==> config.mk <==
export PLATFORM = ihp-sg13g2
export DESIGN_NAME = muldiv_unit
export DESIGN_NICKNAME = d
export VERILOG_FILES = /design/src/rtl/alu_defs_pkg.sv /design/src/rtl/div_step.sv /design/src/rtl/muldiv_unit.sv
export SDC_FILE = /design/constraint.sdc
export NUM_CORES = 2
export LEC_CHECK = 0
export ABC_AREA = 0
export BUFFER_PORTS_ARGS = -buffer_cell sg13g2_buf_2
export CORE_MARGIN = 30
export CORE_UTILIZATION = 55
export CTS_CLUSTER_SIZE = 6
export DETAILED_ROUTE_END_ITERATION = 10
export PLACE_DENSITY = 0.7
export REMOVE_ABC_BUFFERS = 1
export SYNTH_ARGS = -nofsm -noshare
export SYNTH_HDL_FRONTEND = slang
export SYNTH_SLANG_ARGS = --single-unit
==> constraint.sdc <==
create_clock -name CLK -period 6.25 [get_ports CLK]
set_input_delay 0 -clock CLK [delete_from_list [all_inputs] [get_ports CLK]]
set_output_delay 0 -clock CLK [all_outputs]
set_load 0.02 [all_outputs]
==> src/rtl/alu_defs_pkg.sv <==
// Shared execute-stage definitions: M-extension opcodes, FSM states and the
// fixed results used for divide special cases.
package alu_defs_pkg;

    localparam int XLEN = 32;

    // M-extension SELECT encodings, shared with the ALU and the control unit
    localparam logic [4:0] SEL_MUL    = 5'b01000;
    localparam logic [4:0] SEL_MULH   = 5'b01001;
    localparam logic [4:0] SEL_MULHU  = 5'b01010;
    localparam logic [4:0] SEL_MULHSU = 5'b01011;
    localparam logic [4:0] SEL_DIV    = 5'b01100;
    localparam logic [4:0] SEL_DIVU   = 5'b01101;
    localparam logic [4:0] SEL_REM    = 5'b01110;
    localparam logic [4:0] SEL_REMU   = 5'b01111;

    // Quotient for a zero divisor, and the most negative signed value
    localparam logic [XLEN-1:0] DIV0_QUOT = 32'hFFFF_FFFF;
    localparam logic [XLEN-1:0] INT_MIN   = 32'h8000_0000;

    typedef enum logic [1:0] {
        ST_IDLE,
        ST_DIV,
        ST_FIX,
        ST_DONE
    } state_t;

    // All eight multiply/divide opcodes share the 01xxx prefix
    function automatic logic is_muldiv_op(input logic [4:0] sel);
        return sel[4:3] == 2'b01;
    endfunction

endpackage

==> src/rtl/div_step.sv <==
// One restoring-division step on unsigned magnitudes. The FSM feeds the
// registered partial remainder/quotient back through this block each cycle.
module div_step
    import alu_defs_pkg::*;
(
    input  logic [XLEN-1:0] rem,
    input  logic [XLEN-1:0] quo,
    input  logic [XLEN-1:0] divisor,
    output logic [XLEN-1:0] rem_next,
    output logic [XLEN-1:0] quo_next
);

    logic [XLEN:0] rem_shift;
    logic          fits;

    // Shift {rem, quo} left, trial-subtract, keep the difference if it fits.
    // The 32-bit subtraction is exact whenever it fits, since the result is
    // then smaller than the divisor.
    always_comb begin
        rem_shift = {rem, quo[XLEN-1]};
        fits      = rem_shift >= {1'b0, divisor};
        rem_next  = fits ? (rem_shift[XLEN-1:0] - divisor) : rem_shift[XLEN-1:0];
        quo_next  = {quo[XLEN-2:0], fits};
    end

endmodule

==> src/rtl/muldiv_unit.sv <==
// Iterative RV32M multiply/divide unit. Multiplies and divide special cases
// finish one cycle after acceptance; other divides run 32 restoring steps
// followed by a sign-fixup cycle.
module muldiv_unit
    import alu_defs_pkg::*;
(
    input  logic            CLK,
    input  logic            RESETN,
    input  logic            START,
    input  logic            KILL,
    input  logic [4:0]      SELECT,
    input  logic [XLEN-1:0] DATA1,
    input  logic [XLEN-1:0] DATA2,
    output logic [XLEN-1:0] RESULT,
    output logic            BUSY,
    output logic            DONE
);

    state_t          state_reg, state_next;
    logic [XLEN-1:0] rem_reg, quo_reg, dvsr_reg, result_reg;
    logic [4:0]      cnt_reg;
    logic            neg_q_reg, neg_r_reg, is_rem_reg;
    logic            busy_reg, done_reg;

    // Acceptance and operation decode
    logic accept, is_div, is_signed_div, sel_rem, div_by_zero, div_ovf, fast_op;
    assign accept        = (state_reg == ST_IDLE || state_reg == ST_DONE) && START && !KILL
                           && is_muldiv_op(SELECT);
    assign is_div        = SELECT[2];
    assign is_signed_div = ~SELECT[0];
    assign sel_rem       = SELECT[1];
    assign div_by_zero   = DATA2 == '0;
    assign div_ovf       = is_signed_div && DATA1 == INT_MIN && DATA2 == '1;
    assign fast_op       = !is_div || div_by_zero || div_ovf;

    // Single signed multiplier; the 33rd bit selects sign or zero extension
    logic               a_sgn, b_sgn;
    logic signed [32:0] mul_a, mul_b;
    logic signed [63:0] mul_full;
    logic [XLEN-1:0]    mul_res, spec_res, fast_res;
    assign a_sgn    = SELECT[0];                 // MULH, MULHSU
    assign b_sgn    = SELECT[1:0] == 2'b01;      // MULH only
    assign mul_a    = {a_sgn & DATA1[XLEN-1], DATA1};
    assign mul_b    = {b_sgn & DATA2[XLEN-1], DATA2};
    assign mul_full = mul_a * mul_b;
    assign mul_res  = (SELECT[1:0] == 2'b00) ? mul_full[31:0] : mul_full[63:32];
    assign spec_res = div_by_zero ? (sel_rem ? DATA1 : DIV0_QUOT)
                                  : (sel_rem ? '0 : INT_MIN);
    assign fast_res = is_div ? spec_res : mul_res;

    // Operand magnitudes and result signs for the iterative path
    logic            sign1, sign2;
    logic [XLEN-1:0] abs1, abs2, step_rem, step_quo, fix_q, fix_r;
    assign sign1 = is_signed_div & DATA1[XLEN-1];
    assign sign2 = is_signed_div & DATA2[XLEN-1];
    assign abs1  = sign1 ? -DATA1 : DATA1;
    assign abs2  = sign2 ? -DATA2 : DATA2;
    assign fix_q = neg_q_reg ? -quo_reg : quo_reg;
    assign fix_r = neg_r_reg ? -rem_reg : rem_reg;

    div_step u_div_step (
        .rem      (rem_reg),
        .quo      (quo_reg),
        .divisor  (dvsr_reg),
        .rem_next (step_rem),
        .quo_next (step_quo)
    );

    // Next-state logic: KILL aborts an iterating divide without a DONE
    always_comb begin
        state_next = state_reg;
        case (state_reg)
            ST_IDLE, ST_DONE: begin
                if (accept)
                    state_next = fast_op ? ST_DONE : ST_DIV;
                else
                    state_next = ST_IDLE;
            end
            ST_DIV: begin
                if (KILL)
                    state_next = ST_IDLE;
                else if (cnt_reg == 5'd31)
                    state_next = ST_FIX;
            end
            ST_FIX:  state_next = KILL ? ST_IDLE : ST_DONE;
            default: state_next = ST_IDLE;
        endcase
    end

    // State register with registered BUSY/DONE derived from the next state
    always_ff @(posedge CLK or negedge RESETN) begin
        if (!RESETN) begin
            state_reg <= ST_IDLE;
            busy_reg  <= 1'b0;
            done_reg  <= 1'b0;
        end else begin
            state_reg <= state_next;
            busy_reg  <= (state_next == ST_DIV) || (state_next == ST_FIX);
            done_reg  <= state_next == ST_DONE;
        end
    end

    // Datapath: capture at acceptance, iterate in DIV, sign-fix in FIX
    always_ff @(posedge CLK or negedge RESETN) begin
        if (!RESETN) begin
            rem_reg    <= '0;
            quo_reg    <= '0;
            dvsr_reg   <= '0;
            result_reg <= '0;
            cnt_reg    <= '0;
            neg_q_reg  <= 1'b0;
            neg_r_reg  <= 1'b0;
            is_rem_reg <= 1'b0;
        end else if (accept) begin
            if (fast_op) begin
                result_reg <= fast_res;
            end else begin
                rem_reg    <= '0;
                quo_reg    <= abs1;
                dvsr_reg   <= abs2;
                neg_q_reg  <= sign1 ^ sign2;
                neg_r_reg  <= sign1;
                is_rem_reg <= sel_rem;
                cnt_reg    <= '0;
            end
        end else if (state_reg == ST_DIV && !KILL) begin
            rem_reg <= step_rem;
            quo_reg <= step_quo;
            cnt_reg <= cnt_reg + 5'd1;
        end else if (state_reg == ST_FIX && !KILL) begin
            result_reg <= is_rem_reg ? fix_r : fix_q;
        end
    end

    assign RESULT = result_reg;
    assign BUSY   = busy_reg;
    assign DONE   = done_reg;

endmodule

## Yosys cells after proc, flatten, opt, wreduce, memory -nomap -nowiden

Cells that the tools add are included.

| storage, ports and cells | value |
|---|---|
| bits in registers | 140 |
| input bits | 73 |
| output and inout bits | 34 |

| operators by class | value |
|---|---|
| $lt $le $gt $ge | 1 |
| multipliers | 1 |
| multiplexer cells | 30 |
| equality and inequality tests | 14 |
| bitwise gates (word level) | 7 |
| add/subtract/negate cells | 6 |
| reductions and logical operators | 22 |

Operators with widths:

| operator | count |
|---|---|
| $mux W32 | 21 |
| $neg A32 Y32 | 4 |
| $eq A32 B32 Y1 const B | 2 |
| $mul A33 B33 Y64 | 1 |
| $ge A33 B32 Y1 | 1 |
| $logic_not A32 Y1 | 1 |
| $sub A32 B32 Y32 | 1 |
| $mux W5 | 3 |
| $mux W2 | 5 |
| $eq A2 B1 Y1 const B | 4 |
| $eq A2 B2 Y1 const B | 4 |
| $logic_and A1 B1 Y1 | 7 |
| $pmux W2 S3 | 1 |
| $add A5 B1 Y5 const B | 1 |
| $eq A5 B5 Y1 const B | 1 |
| $and A1 B1 Y1 | 4 |
| $logic_not A2 Y1 | 2 |
| $logic_or A1 B1 Y1 | 4 |
| $ne A2 B2 Y1 const B | 2 |
| $reduce_and A2 Y1 | 2 |
| $reduce_bool A2 Y1 | 2 |
| $reduce_and A3 Y1 | 1 |
| $logic_not A1 Y1 | 2 |
| $ne A2 B1 Y1 const B | 1 |
| other kinds (3) | 4 |

## Logic depth before layout (Yosys ltp)

| logic depth | value |
|---|---|
| depth after elaboration | 9 |
| mapped depth | 49 |
| mapped depth without buffers | 34 |

## Modules after synthesis

A second synthesis with hierarchy kept.

| unflattened totals | value |
|---|---|
| cells, all modules | 11567 |
| area total of the unflattened synthesis | 125664.0 um2 |

By module, submodules not included:

| module | cells an instance | times used | area each (um2) |
|---|---|---|---|
| muldiv_unit | 11094 | 1 | 120698.1 |
| div_step | 473 | 1 | 4965.9 |

## Worst setup path after synthesis

OpenSTA, ideal clock, no wires.

| timing | value |
|---|---|
| kind | input to register |
| from | in DATA2[2] |
| to | reg result_reg[29] (netlist: RESULT[29]) |
| buffers on the path | 9 |
| stages on the path | 43 |
| library setup time | 0.118 ns |
| setup slack | 1.533 ns |
| arrival | 4.599 ns |
| data required time | 6.132 ns |
| path through | buf_4 buf_16 nand2_1 xnor2_1 xnor2_1 buf_1 xor2_1 xnor2_1 xnor2_1 buf_1 mux2_1 nor4_1 xor2_1 xor2_1 xnor2_1 xnor2_1 a221oi_1 a22oi_1 [7 not listed] a221oi_1 o21ai_1 buf_4 a221oi_1 o21ai_1 a21oi_2 nor2b_2 buf_8 a221oi_1 o21ai_1 a21o_2 nand3b_1 a22oi_1 or2_2 nand2_2 xnor2_1 a221oi_1 nand2b_1 |

| on the way | value |
|---|---|
| longest elaborated chain between the ends | 5 |
| elaborated cells on any way between the ends | 13 |
| those cells by class | 1 x mul; 2 x eq/ne; 5 x mux; 5 x reduce/logical |

Ends and longest elaborated chain:

| element | line | RTL |
|---|---|---|
| start, declared | muldiv_unit.sv:13 | `input logic [XLEN-1:0] DATA2,` |
| $mul A33 B33 Y64 (tied with other cells) | muldiv_unit.sv:45 | `assign mul_full = mul_a * mul_b;` |
| $mux W32 (tied with other cells) | muldiv_unit.sv:46 | `assign mul_res = (SELECT[1:0] == 2'b00) ? mul_full[31:0] : mul_full[63:32];` |
| $mux W32 or $logic_or A1 B1 Y1 (tied branches) | muldiv_unit.sv:49, muldiv_unit.sv:34 |  |
| $mux W32 or $ne A2 B1 Y1 (tied branches) | - |  |
| $mux W32 or $reduce_and A3 Y1 (tied branches) | - |  |
| end signal, assigned | muldiv_unit.sv:116 | `result_reg <= fast_res;` |
| end signal, assigned | muldiv_unit.sv:131 | `result_reg <= is_rem_reg ? fix_r : fix_q;` |
| end, declared | muldiv_unit.sv:20 | `logic [XLEN-1:0] rem_reg, quo_reg, dvsr_reg, result_reg;` |

Several ways; a longest one is shown, not always the timed one. The select of a mux whose other input is x is not followed.
A chain may end at the register's enable or synchronous reset.

## Worst setup path after layout

| timing | value |
|---|---|
| from | in DATA2[8] |
| to | reg result_reg[29] (netlist: RESULT[29]) |

Same word-level chain as after synthesis.

==> summary.md <==
| Metric | Value |
|---|---|
| Run status | `finished with violations` |
| Violated checks | `max-fanout violations` |
| Dpl hpwl | `around 280000 microns` |
| Hold Path Origin | `SELECT[2]` |
| Row cnt | `around 130` |
| Antenna-violating nets left | `0` |
| Worst slack at placement | `-0.103 ns` |
| Ratio of cells with drive above 1 in the final layout | `3.61%` |
| Mean instance size in the synthesized netlist | `between 10 and 15 sq um` |
| Total of flip-flops plus latches after synthesis | `140` |
| Measured slew at the worst slew-check pin | `approximately 0.64 ns` |
| Total Routed Length | `around 320000 microns` |
| Total I/O pin count | `107` |
| Cell area after layout | `120000 sq um` |
| Vertical die dimension | `539 microns` |
| Max incr delay on CP | `0.27 ns` |
| Initial core utilization | `a little under three fifths` |
| Count of fill cells added during filler insertion | `roughly 14000` |
| CTS sink cnt | `140` |
| Wire length of the first global-routing pass | `approximately 470000 microns` |
| Total number of H-tree levels | `5` |
| GRT Total Usage | `between 10 and 15%` |
| Detailed-route DRC error count | `0` |
| Fraction of post-synthesis cell area in the top cell type by area | `approximately a fifth` |
| Detailed-route wire length per cell | `about 29 microns` |
| Floorplan die area | `290000 sq um` |
| Routed Metal2 length | `143000 microns` |
| Pin count of the biggest net entering global routing | `17` |
| Clock-pin slew on the worst setup and hold paths | `approximately 0.02 ns` |
| Layout Nets | `approximately 11000` |
| Share of synthesized area occupied by flip-flops and latches | `under 10%` |
| Reg-to-reg startpoint | `quo_reg[31]$_DFFE_PN0P_` |
| Data required time of the worst path | `about 6.4 ns` |
| Critical path arrival | `just over 6 ns` |
| Max Cap Violations | `0` |
| Library cells used by synthesis | `40` |
| Metal3 wire len | `145000 microns` |
| Maximum achievable frequency | `between 150 and 200 MHz` |
| Metal4 routed wirelength | `~31000 microns` |
| Final Core Density | `between 50% and 60%` |
| Area after DPL | `around 120000 sq um` |
| Commonest register cell after synthesis | `dfrbpq_1` |
| Cell with the largest stage delay on the worst path | `or4_1` |
| Startpoint types | `input port` |
| Cell with the most instances on the worst path | `xnor2_1` |
| GR Overflow Total | `0` |
| Signed area change from the synthesized netlist to the final layout | `-4.84%` |
| Core area | `approximately 230000 sq um` |
| Final worst-path setup slack | `between 0.3 and 0.4 ns` |
| Insertion delay to the later sink of the worst-skew pair | `just under 0.3 ns` |
| Initial detailed-routing violation count | `5511` |
| CTS Buffer Depth | `3` |
| Detailed-routing iteration count for the pre-antenna-repair pass | `6` |
| Pins over their slew limit | `0` |
| Library cell with the largest summed area after synthesis | `xnor2_1` |
| Post-route fraction of the period consumed by the critical path | `between 90% and 100%` |
| # Taps | `0` |
| Tmin final | `slightly below 6 ns` |
| Worst Path Max Fanout | `8` |
| Worst slew margin relative to its limit | `roughly 74%` |
| Routability congestion estimate from global placement | `0.560` |
| Endpoints failing setup | `0` |
| Via count of the first global-routing pass | `67900` |
| Post-Synthesis Cell Area | `about 130000 sq um` |
| Die X-Extent | `539 microns` |
| Type of the worst setup path | `in2reg` |
| Total via count after detailed routing | `75600` |
| Number of antenna diodes | `0` |
| Root Driver | `buf_16` |
| Final Hold Viols | `0` |
| Warning count from the yosys run | `1` |
| Antenna violations before repair | `2` |
| Cell types occupying the most area after synthesis | `xnor2_1 20%, nand2_1 11%, o21ai_1 8.8%, xor2_1 7.2%, dfrbpq_1 5.4%` |
| Crit path capture type | `register` |
| CTS buffer count | `49` |
| Kind of path behind the tightest hold check | `in2reg` |
| Post-Syn Instances | `about 11000` |
| Number of max-fanout violations in the final report | `1` |
| Count of port buffers added during placement | `106` |
| Worst setup path startpoint | `DATA2[8]` |
| Mean number of vias per cell | `roughly 6.7` |
| Clock tree from TritonCTS | `done` |
| Max Clock Skew | `between 0.008 and 0.009 ns` |
Yosys cell counts, drive strengths merged, types with 209 or more instances:
library cell	n
or2	227
a21oi	713
nor2	750
nand4	275
and2	267
buf	1493
nand2	1956
a22oi	308
inv	228
xnor2	1776
a21o	274
xor2	622
nand3	209
o21ai	1226
nand2b	233
metal layers:
metal   GRT usage, %  share of wire [%]  up-vias
Metal4          1.69                9.8       76
Metal2          30.9                 45    34600
Metal3          22.4                 45     3824
Metal1             -                  -    37100
Metal5         0.136               0.41        -
repair_timing:
action                                 CTS  global route
setup buffers                            0            99
endpoints found under the hold margin    5             0
hold buffers                             2             0
resized for setup                        0            12
setup endpoints to repair                0            10
worst paths after layout:
check                                              end  slack, ns  cells after the start
min in group asynchronous       cnt_reg[1]$_DFFE_PN0P_       0.29                      2
worst min-delay path            RESULT[20]$_DFFE_PN0P_       0.07                      3
worst max-delay path            RESULT[29]$_DFFE_PN0P_       0.36                     39
max in group asynchronous       quo_reg[6]$_DFFE_PN0P_       4.53                      8
worst max register to register  rem_reg[2]$_DFFE_PN0P_       0.51                     35
worst min register to register  RESULT[25]$_DFFE_PN0P_       0.28                      2
critical path: cells and delay by family:
family                 cells  cell delay [ns]
AO/OA/AOI/OAI             13             2.11
buffers and inverters      6             1.05
AND/OR/NAND/NOR           12             1.60
XOR/XNOR                   8             1.29
layout make-up:
| cell class | count | area, sq um | area share, % |
|---|---|---|---|
| flip-flops and latches | 140 | 6860 | 5.72 |
| inverters | 228 | 1250 | 1.04 |
| repair buffers | 1174 | 9400 | 7.84 |
| multi-input cells | 9629 | 100000 | 83.5 |
| clock inverters | 12 | 65.3 | 0.0545 |
| clock buffers | 49 | 2220 | 1.85 |
cells in the final DEF (no fill, tap or decap), types with 39 or more instances in the layout:
master / n
nand2_1: 1924
xnor2_1: 1776
o21ai_1: 1226
buf_1: 906
nor2_1: 739
a21oi_1: 688
xor2_1: 622
a22oi_1: 308
nand4_1: 275
a21o_1: 273
and2_1: 267
inv_1: 235
nand2b_1: 233
buf_2: 232
or2_1: 226
nand3_1: 209
nor2b_1: 167
nor3_1: 162
dfrbpq_1: 140
a221oi_1: 115
and3_1: 83
or3_1: 80
mux2_1: 53
buf_16: 50
and4_1: 39
through the flow:
step / std cells / setup TNS [ns] / hold slack (ns)
finish: 11200 / 0 / 0.0670
global route: 11200 / -0.0592 / 0.0337
CTS: 11100 / 0 / 0.0214
detailed placement: 11100 / -0.121 / 0.189
global placement: 11100 / -0.0607 / 0.186
floorplan: 9997 / 0 / 0.0817
logic make-up after synthesis:
logic type,Yosys count,synth area share [%]
simple gates,4542,30.3
buf+inv,1721,15.1
xor+xnor,2398,27.6
mux,53,0.763
compound gates,2636,20.8
flops,140,5.44
Power is left out: the tool's default activity adds up to more than one toggle a clock period on the data nets, which glitch-free logic cannot reach.
